### config.mk
export PLATFORM = asap7
export DESIGN_NAME = uni_shift_reg_seq
export DESIGN_NICKNAME = d
export VERILOG_FILES = /design/src/rtl/uni_shift_pkg.sv /design/src/rtl/uni_shift_reg_seq_shift_step.sv /design/src/rtl/uni_shift_reg_seq.sv
export SDC_FILE = /design/constraint.sdc
export NUM_CORES = 1
export LEC_CHECK = 0
export ABC_CLOCK_PERIOD_IN_PS = 340
export BUFFER_PORTS_ARGS = -buffer_cell BUFx2_ASAP7_75t_R
export CORE_MARGIN = 3
export CORE_UTILIZATION = 54
export CORNER = TC
export DETAILED_ROUTE_END_ITERATION = 12
export GPL_ROUTABILITY_DRIVEN = 0
export PLACE_DENSITY = 0.84
export SLEW_MARGIN = 20
export SYNTH_ARGS = -nofsm -noshare
export SYNTH_HDL_FRONTEND = slang
export SYNTH_SLANG_ARGS = --single-unit
### constraint.sdc
# times in ps, capacitances in fF
create_clock -name clk -period 340 [get_ports clk]
set_input_delay 34 -clock clk [delete_from_list [all_inputs] [get_ports clk]]
set_output_delay 34 -clock clk [all_outputs]
set_load 0.5 [all_outputs]
### src/rtl/uni_shift_pkg.sv
// Shared opcodes, FSM encoding and op classification for the sequenced universal shift register.
package uni_shift_pkg;

    localparam logic [2:0] OP_HOLD = 3'd0;
    localparam logic [2:0] OP_SHR  = 3'd1;
    localparam logic [2:0] OP_SHL  = 3'd2;
    localparam logic [2:0] OP_LOAD = 3'd3;
    localparam logic [2:0] OP_ROR  = 3'd4;
    localparam logic [2:0] OP_ROL  = 3'd5;
    localparam logic [2:0] OP_ASR  = 3'd6;
    localparam logic [2:0] OP_CLR  = 3'd7;

    typedef enum logic {
        ST_IDLE = 1'b0,
        ST_RUN  = 1'b1
    } state_e;

    // Only shifts and rotates make sense to repeat; HOLD/LOAD/CLR always finish in one edge.
    function automatic logic is_iterative(input logic [2:0] op);
        return (op == OP_SHR) || (op == OP_SHL) || (op == OP_ROR) ||
               (op == OP_ROL) || (op == OP_ASR);
    endfunction

endpackage

### src/rtl/uni_shift_reg_seq_shift_step.sv
// One combinational step of the universal shift register; the top applies it once per update edge.
module shift_step
    import uni_shift_pkg::*;
#(
    parameter int WIDTH = 8
) (
    input  logic [WIDTH-1:0] q_i,
    input  logic [2:0]       op_i,
    input  logic [WIDTH-1:0] in_i,
    input  logic             serialright_i,
    input  logic             serialleft_i,
    output logic [WIDTH-1:0] q_next_o
);

    always_comb begin
        q_next_o = q_i;
        case (op_i)
            OP_HOLD: q_next_o = q_i;
            OP_SHR:  q_next_o = {serialright_i, q_i[WIDTH-1:1]};
            OP_SHL:  q_next_o = {q_i[WIDTH-2:0], serialleft_i};
            OP_LOAD: q_next_o = in_i;
            OP_ROR:  q_next_o = {q_i[0], q_i[WIDTH-1:1]};
            OP_ROL:  q_next_o = {q_i[WIDTH-2:0], q_i[WIDTH-1]};
            OP_ASR:  q_next_o = {q_i[WIDTH-1], q_i[WIDTH-1:1]};
            OP_CLR:  q_next_o = '0;
            default: q_next_o = q_i;
        endcase
    end

endmodule

### src/rtl/uni_shift_reg_seq.sv
// WIDTH-bit universal shift register that repeats a shift/rotate AMOUNT times under a
// start/busy/done handshake; serial inputs stay live on every shift edge for streaming.
module uni_shift_reg_seq
    import uni_shift_pkg::*;
#(
    parameter int WIDTH = 8,
    parameter int CNT_W = $clog2(WIDTH) + 1
) (
    input  logic             clk,
    input  logic             clr,
    input  logic             start,
    input  logic [2:0]       op,
    input  logic [CNT_W-1:0] amount,
    input  logic [WIDTH-1:0] in,
    input  logic             serialright,
    input  logic             serialleft,
    output logic [WIDTH-1:0] q,
    output logic             serout_r,
    output logic             serout_l,
    output logic             busy,
    output logic             done
);

    state_e           state_q, state_d;
    logic [CNT_W-1:0] rem_q, rem_d;
    logic [2:0]       op_q, op_d;
    logic [WIDTH-1:0] q_q, q_d;
    logic             done_q, done_d;
    logic [2:0]       step_op;
    logic [WIDTH-1:0] step_q;

    // In IDLE the first step uses the live opcode; in RUN the latched one, so op changes are ignored.
    assign step_op = (state_q == ST_RUN) ? op_q : op;

    shift_step #(.WIDTH(WIDTH)) u_step (
        .q_i           (q_q),
        .op_i          (step_op),
        .in_i          (in),
        .serialright_i (serialright),
        .serialleft_i  (serialleft),
        .q_next_o      (step_q)
    );

    always_comb begin
        state_d = state_q;
        rem_d   = rem_q;
        op_d    = op_q;
        q_d     = q_q;
        done_d  = 1'b0;
        case (state_q)
            ST_IDLE: begin
                if (start) begin
                    op_d = op;
                    if (is_iterative(op) && (amount > CNT_W'(1))) begin
                        q_d     = step_q;
                        rem_d   = amount - CNT_W'(1);
                        state_d = ST_RUN;
                    end else begin
                        if (amount != '0) q_d = step_q;
                        done_d = 1'b1;
                    end
                end
            end
            ST_RUN: begin
                q_d   = step_q;
                rem_d = rem_q - CNT_W'(1);
                if (rem_q == CNT_W'(1)) begin
                    state_d = ST_IDLE;
                    done_d  = 1'b1;
                end
            end
            default: state_d = ST_IDLE;
        endcase
    end

    always_ff @(posedge clk or posedge clr) begin
        if (clr) begin
            state_q <= ST_IDLE;
            rem_q   <= '0;
            op_q    <= OP_HOLD;
            q_q     <= '0;
            done_q  <= 1'b0;
        end else begin
            state_q <= state_d;
            rem_q   <= rem_d;
            op_q    <= op_d;
            q_q     <= q_d;
            done_q  <= done_d;
        end
    end

    assign q        = q_q;
    assign serout_r = q_q[0];
    assign serout_l = q_q[WIDTH-1];
    assign busy     = (state_q == ST_RUN);
    assign done     = done_q;

endmodule

==> qor.yml, run 1 <==
final.period_utilization: 0.861
final_net_count: 197
cts_setup_buffers: 0
maxSlewViolCount: 0
grt_use_total: 0.0376
critical_path.max_fanout: 15
final.min_clock_period_ps: 293
setup_viol: 0
arrival_ps: 319
path_clk_slew_ps: 32
routed_via_density: 6.77
slew_headroom: 0.554
rsz0062_at_grt: "false"
ys.warnings.count: 1
die_y_um: 11.8
synthCells: 128
numClockSinks: 17
ys_ff_latch: 17
clock_latency_ps: 44
dpl_cell_area_um2: 21.4
antennaDiodeCount: 0
power_density_nw_per_um2: 19400
drc: 0
max-vdd-ir-drop_mv: 11.4
drv_cap: 0
grtUsagem2: 0.0625
hpwl_um: 365
core_um2: 30.9
final_hold_viol_count: 0
die-area_um2: 138
wire_per_inst_um: 2.00
cts_tree: "done"
grt_util_m3: 0.0800
cts_hold_buf: 0
synthDistinctLibCells: 32
worstPathRequired_ps: 366
drive_above_1_share: 0.386
fin_skew_ps: 3.14
numCtsBuffers: 3
startpoint_type: "register"
async_flop_share: 1.00
fmax_mhz: 3410
final_common_cell: "BUFx2"
drt_iter0_drc: 40
utilization: 0.707
crit_type: "reg -> reg"
grt_use_m4: 0.0165
grt_max_degree: 18
endpoint_kind: "register"
finalInstanceArea_um2: 21.8
syn_area_per_cell_um2: 0.140
syn2layout_area_growth_pct: 22.2
overflow: 0
start_util: 0.578
grt_pass1_wl_um: 667
ioPinCount: 32
cts-resized-gates: 0
finalPower_uw: 424
hp-class: "in -> reg"
num_rows: 20
grt_busiest_layer: "M3"
htree_levels: 1
grt_pass1_vias: 1424
layout.cells.most_common_list: "34 x BUFx2, 17 x DFFASRHQNx1, 17 x TIEHIx1, 14 x INVx1, 13 x AOI22x1"
routed_wl_um: 431
synth-main-ff-cell: "DFFASRHQNx1"
ctsLongestPathBuffers: 2
syn_area_um2: 17.9
cts-root-buf: "BUFx2"
first_pass_iters: 3
portBuffers: 31
status: "completed"
fillers: 163
final_antenna_net_count: 0
worst_slew_pin_slew_ps: 143
vias: 1463
die_x_um: 11.8
leakage_uw: 0.0151
setup_tns_ps: 0
seq_area_frac_synth: 0.361
[power by group]
part | leakage (µW) | switching, µW | internal (µW)
logic | 0.0116 | 131 | 121
clock network | 0.000512 | 19.3 | 21.4
registers | 0.00297 | 32.3 | 99.2
[area by class of cell]
type / instances / area [µm²] / share of cell area
clock buffer: 4 / 0.423 / 0.0194
inverter: 15 / 0.758 / 0.0347
multi-input combinational: 91 / 9.96 / 0.456
sequential: 17 / 6.44 / 0.295
tap: 40 / 1.17 / 0.0534
tie: 17 / 0.744 / 0.0340
timing repair buffer: 32 / 2.35 / 0.107
[Yosys cell counts (2+ instances only)]
master       number  area, µm²
DFFASRHQNx1      17       6.44
INVx1            14      0.612
AOI22x1          13       1.90
OA21x2           12       1.22
NAND2x1          10      0.875
AO21x1            8      0.700
AND2x2            6      0.525
OR3x1             5      0.437
AO32x1            4      0.467
NOR2x1            4      0.350
OAI21x1           4      0.467
OR2x2             4      0.350
AND4x1            3      0.306
AND3x1            2      0.175
AOI211x1          2      0.350
AOI21x1           2      0.233
BUFx12f           2      0.525
BUFx2             2      0.146
[metrics by stage]
| stage | setup WS [ps] | hold WS, ps | std cells |
|---|---|---|---|
| floorplan | 69.2 | 41.5 | 144 |
| global placement | 58.0 | 60.5 | 212 |
| detailed placement | 54.2 | 61.2 | 212 |
| CTS | 49.1 | 5.59 | 216 |
| global route | 38.5 | 5.13 | 216 |
| finish | 47.1 | 6.58 | 216 |
[routing by layer]
| metal | up-vias | wire length (µm) |
|---|---|---|
| M1 | 542 | - |
| M2 | 791 | 120 |
| M3 | 99 | 215 |
| M6 | 0 | 0 |
| M7 | - | 0 |
| M5 | 0 | 49 |
| M4 | 31 | 46 |
[kinds of logic (layout without fill, tap and decap cells)]
group / count (synthesis) / in the layout / share of synthesized area
buffers and inverters: 19 / 51 / 0.0799
flip-flops: 17 / 17 / 0.361
other: 1 / 17 / 0.00245
XOR/XNOR: 2 / 2 / 0.0179
AND/OR/NAND/NOR: 40 / 40 / 0.210
AO/OA/AOI/OAI: 49 / 49 / 0.329
[registers in the layout, indices dropped and copies added (netlist names)]
register and cells:
busy 1, op_q 3, q 8, done 1, rem_q 4
[critical path, cell delays in order (launching register included)]
cell	delay, ps
DFFASRHQNx1	85
INVx8	21
OR2x2	32
AOI211x1	43
AOI22x1	40
OA21x2	37
AOI22x1	15
[path summary, 6_finish.rpt]
path,start,endpoint,slack [ps],cells after the start
worst max-delay path,busy,q[2],47,6
worst min-delay path,in[3],q[3],7,3
worst max register to register,busy,q[2],47,6
worst min register to register,q[3],q[3],61,1
max in group asynchronous,clr,busy,294,2
min in group asynchronous,clr,q[3],18,2
No activity file was read; power rests on OpenSTA's default activity.
==> run 2: changes to the inputs <==
ABC_AREA = 1   (was default)
CORE_UTILIZATION = 56   (was 54)
PLACE_DENSITY = 0.85   (was 0.84)
==> run 2 against run 1 <==
Effect of this change: combinational power is 37% higher; critical path depth is 1 higher; sequential share of layout area is 4.1 points lower; core utilization is 2.7 points higher; non-clock buffer count is 5 higher; hold slack better by 3.9 ps; synthesized area is 18% higher; global-route usage is 0.059 points lower; clock skew is 0.38 ps higher; power is 20% higher; via count is 1.5% higher; critical path type unchanged.
==> qor.yml, run 2 <==
status: "completed"
grt_pass1_wl_um: 718  # +7.6%
first_pass_iters: 4  # +1
largest_reg_flops: 8  # unchanged
portBuffers: 31  # unchanged
fin_skew_ps: 3.52  # +0.382 ps
synthTopCellsByCount: "29 x OAI21x1, 23 x NOR2x1, 17 x DFFASRHQNx1, 17 x INVx1, 16 x NAND2x1"
grt_busiest_layer: "M3"
rsz0062_at_grt: "false"
grt_pass1_vias: 1482  # +4.1%
grt_use_total: 0.0370  # -0.000593
ioPinCount: 32  # unchanged
syn_area_um2: 21.1  # +18%
r2r_cells: 7  # +1
synthCells: 161  # +26%
grt_util_m3: 0.0758  # -0.00422
power.switching_uw: 262  # +43%
die_y_um: 12.1  # +3.3%
synth_largest_area_cell: "DFFASRHQNx1"
endpoint_kind: "register"
final_common_cell: "BUFx2"
layout.cells.most_common_list: "35 x BUFx2, 29 x OAI21x1, 23 x NOR2x1"
drv_cap: 0  # unchanged
grt_use_m4: 0.0211  # +0.00455
clock_latency_ps: 45  # about the same
synthDistinctLibCells: 22  # -31%
die-area_um2: 147  # +6.8%
cts_tree: "done"
hp-start: "op[0]"
syn_area_per_cell_um2: 0.131  # -6.0%
arrival_ps: 349  # +30 ps
path_clk_slew_ps: 32  # about the same
wl_m4_um: 51  # +11%
wl_m2_um: 168  # +40%
drc: 0  # unchanged
regArea_um2: 6.44  # unchanged
crit_chain: "NAND2x2 > OAI21x1 > NOR2x2 > NAND2x2 > AOI21x1 > NOR2x1 > OAI21x1"
synth_comb_area_leader: "simple AND/OR/NAND/NOR gates"
crit_family: "simple AND/OR/NAND/NOR gates"
wire_per_inst_um: 1.77  # -11%
final.min_clock_period_ps: 320  # +27.4 ps
dpl_cell_area_um2: 24.8  # +16%
synthTopCellsByArea: "DFFASRHQNx1 30%, OAI21x1 16%, NOR2x1 9.5%"
die_x_um: 12.1  # +3.3%
finalInstanceArea_um2: 25.4  # +16%
synthXorXnorAreaFrac: 0.0228  # +0.00481
start_util: 0.611  # +0.0328
grt_max_degree: 18  # unchanged
vias: 1485  # +1.5%
multiInputGateArea_um2: 12.9  # +30%
drive_above_1_share: 0.280  # -0.107
fillers: 213  # +31%
crit_buf_inv: 0  # -1
setup_viol: 0  # unchanged
cpMaxStageDelayCell: "DFFASRHQNx1"
synthAdderAreaFrac: 0  # unchanged
antennaDiodeCount: 0  # unchanged
htree_levels: 1  # unchanged
async_flop_share: 1.00  # unchanged
synth-main-ff-cell: "DFFASRHQNx1"
maxSlewViolCount: 0  # unchanged
seqPwrFrac: 0.256  # -0.054
reg2reg_from: "busy"
hp-class: "in -> reg"
switching_share: 0.516  # +0.0860
drt_iter0_drc: 22  # -45%
max-vdd-ir-drop_mv: 5.92  # -48%
hold_end: "op_q[0]"
numClockSinks: 17  # unchanged
final_antenna_net_count: 0  # unchanged
yosys.area_share.simple: 0.335  # +0.125
routed_via_density: 5.87  # -13%
synth_top_area_share: 0.305  # -0.0557
ys.warnings.count: 1  # unchanged
r2r_setup_slack_ps: 20  # -27 ps
overflow: 0  # unchanged
utilization: 0.733  # +0.0266
numCtsBuffers: 3  # unchanged
instances_no_fill: 253  # +17%
num_rows: 21  # +5.0%
ys_ff_latch: 17  # unchanged
clkPwrFrac: 0.062  # -0.034
final.period_utilization: 0.942  # +0.0805
dp_cells: 247  # +17%
holdPathStages: 2  # -1
fmax_mhz: 3120  # -8.5%
yosysMostFrequentCell: "OAI21x1"
synth_compound_area_frac: 0.253  # -0.0756
critical-path-max-stage-delay_ps: 106  # +21 ps
worst_slew_pin_slew_ps: 152  # +9.55 ps
seq_area_frac_synth: 0.305  # -0.0557
critical_path.max_fanout: 10  # -5
crit_type: "reg -> reg"
syn2layout_area_growth_pct: 20.0
core_um2: 34.6  # +12%
ctsLongestPathBuffers: 2  # unchanged
cts-root-buf: "BUFx2"
dr_wl_m3_um: 215  # unchanged
combPwrFrac: 0.682  # +0.088
cts-resized-gates: 0  # unchanged
routed_wl_um: 447  # +3.7%
worstPathRequired_ps: 368  # +3 ps
startpoint_type: "register"
timing.rr.end: "q[6]"
hpwl_um: 370  # +1.3%
setup_tns_ps: 0  # unchanged
internal-power_uw: 246  # +1.5%
slew_headroom: 0.524  # -0.0298
final_net_count: 232  # +18%
final_hold_viol_count: 0  # unchanged
power_density_nw_per_um2: 20000  # +2.9%
grtUsagem2: 0.0734  # +0.0109
leakage_uw: 0.0169  # +12%
[run 2: cell count changes after synthesis, sizes merged, moves of 8 or more]
cell,delta
NOR2,+20
NAND3,+11
AOI21,+8
AOI22,-13
OA21,-11
NAND2,+10
OAI21,+25
[run 2: logic make-up after synthesis]
family	after synthesis
DFF	17
other	1
xor gates and xnor gates	3
buffers and inverters	25
AOI/OAI and AO/OA	48
and+or+nand+nor	67
[run 2: through the flow]
| step | hold slack (ps) | total power, µW | setup WS [ps] |
|---|---|---|---|
| detailed placement | 65.8 | 467 | 4.72 |
| floorplan | 41.9 | 434 | 76.4 |
| global placement | 65.2 | 461 | 12.9 |
| finish | 10.5 | 507 | 19.7 |
| global route | 9.95 | 532 | 7.80 |
| CTS | 9.31 | 511 | 19.9 |
[run 2: what timing repair did]
item | 4_1_cts | 5_1_grt
hold buffers | 0 | 0
setup buffers | 2 | 0
endpoints found under the setup margin | 2 | 0
[run 2: area by class of cell]
class / instances / share of cell area
Inverter: 18 / 0.0333
Clock buffer: 4 / 0.0115
Tap cell: 42 / 0.0483
Tie cell: 17 / 0.0293
Multi-Input combinational cell: 118 / 0.509
Timing Repair Buffer: 37 / 0.114
Sequential cell: 17 / 0.254
[run 2: power groups by stage]
stage                     clock, µW  sequential [µW]  combinational [µW]
after floorplan                   0              123                 311
after detailed placement          0              132                 335
after global placement            0              131                 330
after CTS                      31.9              130                 349
after global routing           33.6              132                 366
final                          31.5              130                 346
[run 2: worst max path at each step]
stage | startpoint | cells past startpoint | end
2_1_floorplan | busy | 9 | q[0]
3_3_place_gp | busy | 6 | q[5]
3_5_place_dp | busy | 6 | q[5]
4_1_cts | busy | 7 | q[5]
5_1_grt | busy | 7 | q[4]
6_report | busy | 7 | q[6]
[run 2: layer usage]
metal	part of all wire	vias to the layer above
M7	0	-
M3	0.48	58
M2	0.38	809
M6	0	0
M1	-	603
M5	0.025	0
M4	0.11	15
==> run 3: changes to the inputs <==
ABC_CLOCK_PERIOD_IN_PS = 380   (was 340)
CORE_UTILIZATION = 60   (was 56)
PLACE_DENSITY = 0.89   (was 0.85)
clock period = 380 ps   (was 340 ps; I/O delays follow)
==> run 3 against run 2 <==
Effect of this change: first-iteration DRC count decreased by 18%; setup slack improved by 48 ps; sequential power decreased by 15%; power decreased by 13%; clock skew about the same; register-to-register slack improved by 48 ps; final area decreased by 1.1%; cell count decreased by 0.79%; die area decreased by 3.4%; non-clock buffer count decreased by 2; critical endpoint is now q[4].
==> qor.yml, run 3 (synthesis results as in run 2) <==
numClockSinks: 17  # unchanged
holdPathStages: 2  # unchanged
grt_busiest_layer: "M3"
status: "completed"
power_density_nw_per_um2: 17600  # -12%
die-area_um2: 142  # -3.4%
cts_hold_buf: 0  # unchanged
hpwl_um: 375  # +1.5%
fillers: 181  # -15%
grt_use_total: 0.0394  # +0.00241
grt_pass1_wl_um: 715  # -0.42%
hp-class: "in -> reg"
drc: 0  # unchanged
startpoint_type: "register"
first_pass_iters: 2  # -2
cpMaxStageDelayCell: "OAI21x1"
num_rows: 21  # unchanged
grt_pass1_vias: 1498  # +1.1%
arrival_ps: 350  # +2 ps
cts_setup_buffers: 0  # -2
endpoint_kind: "register"
syn2layout_area_growth_pct: 18.6
cp.depth: 8  # +1
grt_use_m4: 0.0231  # +0.00204
ioPinCount: 32  # unchanged
final_net_count: 230  # -0.86%
routed_wl_um: 437  # -2.2%
crit_buf_inv: 1  # +1
worstPathRequired_ps: 418  # +50 ps
drv_cap: 0  # unchanged
die_x_um: 11.9  # -1.7%
fin_skew_ps: 3.50  # -0.0188 ps
start_util: 0.633  # +0.0224
r2r_cells: 8  # +1
grt_util_m3: 0.0847  # +0.00890
setup_viol: 0  # unchanged
portBuffers: 31  # unchanged
critical-path-max-stage-delay_ps: 64  # -41 ps
max-vdd-ir-drop_mv: 11.6  # +96%
path_clk_slew_ps: 30  # about the same
grt_max_degree: 18  # unchanged
wire_per_inst_um: 1.74  # -1.5%
holdWs_ps: 15.5  # +4.99 ps
slew_headroom: 0.447  # -0.0768
cts-root-buf: "BUFx2"
htree_levels: 1  # unchanged
ctsLongestPathBuffers: 2  # unchanged
drt_iter0_drc: 18  # -18%
core_um2: 33.4  # -3.5%
grtUsagem2: 0.0716  # -0.00182
rsz0062_at_grt: "false"
multiInputGateArea_um2: 12.9  # unchanged
leakage_uw: 0.0164  # -2.7%
final.period_utilization: 0.821  # -0.121
regArea_um2: 6.44  # unchanged
r2r_setup_slack_ps: 68  # +48 ps
vias: 1487  # +0.13%
cpMostUsedCell: "OAI21x1"
clock_latency_ps: 45  # about the same
cts-resized-gates: 0  # unchanged
maxSlewViolCount: 0  # unchanged
dp_cells: 247  # unchanged
layout.cells.most_common_list: "35 x BUFx2, 29 x OAI21x1, 23 x NOR2x1"
drive_above_1_share: 0.273  # -0.00689
setup_tns_ps: 0  # unchanged
crit_type: "reg -> reg"
final_common_cell: "BUFx2"
worst_slew_pin_slew_ps: 177  # +24.6 ps
largest_reg_flops: 8  # unchanged
crit_chain: "BUFx3 > NAND2x2 > OAI21x1 > NOR2x1 > NAND2x1 > OAI21x1 > NAND2x1 > OAI21x1"
final_antenna_net_count: 0  # unchanged
final_hold_viol_count: 0  # unchanged
fmax_mhz: 3200  # +2.6%
crit_family: "simple AND/OR/NAND/NOR gates"
critical_path.max_fanout: 14  # +4
utilization: 0.751  # +0.0182
antennaDiodeCount: 0  # unchanged
final.min_clock_period_ps: 312  # -8.11 ps
cts_tree: "done"
die_y_um: 11.9  # -1.7%
numCtsBuffers: 3  # unchanged
routed_via_density: 5.92  # +0.93%
overflow: 0  # unchanged
instances_no_fill: 251  # -0.79%
[run 3: final cells by class]
type / count / area share
well taps: 42 / 0.0488
flip-flops and latches: 17 / 0.257
inverters: 18 / 0.0337
multi-input cells: 118 / 0.515
tie cells: 17 / 0.0297
clock buffers: 4 / 0.0116
repair buffers: 35 / 0.104
[run 3: worst paths after layout]
check                              start        to
worst max-delay path                busy      q[4]
worst min-delay path               op[0]   op_q[0]
worst max register to register      busy      q[4]
worst min register to register  rem_q[1]  rem_q[1]
max in group asynchronous            clr      q[2]
min in group asynchronous            clr      q[3]
[run 3: report_power, final]
group / internal, µW / leakage (µW) / total, µW / switching (µW)
combinational: 113 / 0.0133 / 303 / 190
sequential: 85.8 / 0.00285 / 111 / 25.5
clock: 10.8 / 0.000273 / 27.6 / 16.8
[run 3: worst register-to-register path, stage delays in order, from the launching register on]
cell         delay [ps]
DFFASRHQNx1          64
BUFx3                36
NAND2x2              14
OAI21x1              21
NOR2x1               32
NAND2x1              20
OAI21x1              65
NAND2x1              39
OAI21x1              16
[run 3: per-stage QoR]
stage / power (µW) / area [µm²] / setup WS [ps]
after floorplan: 389 / 21.8 / 116
after global placement: 412 / 24.8 / 81.0
after detailed placement: 419 / 24.8 / 73.7
after CTS: 445 / 25.1 / 68.8
after global routing: 463 / 25.1 / 53.8
final: 442 / 25.1 / 67.8
[run 3: metal layers]
metal | wire length [µm] | vias to the layer above
M7 | 0 | -
M6 | 0 | 0
M5 | 16 | 0
M4 | 52 | 18
M3 | 228 | 65
M2 | 139 | 805
M1 | - | 599
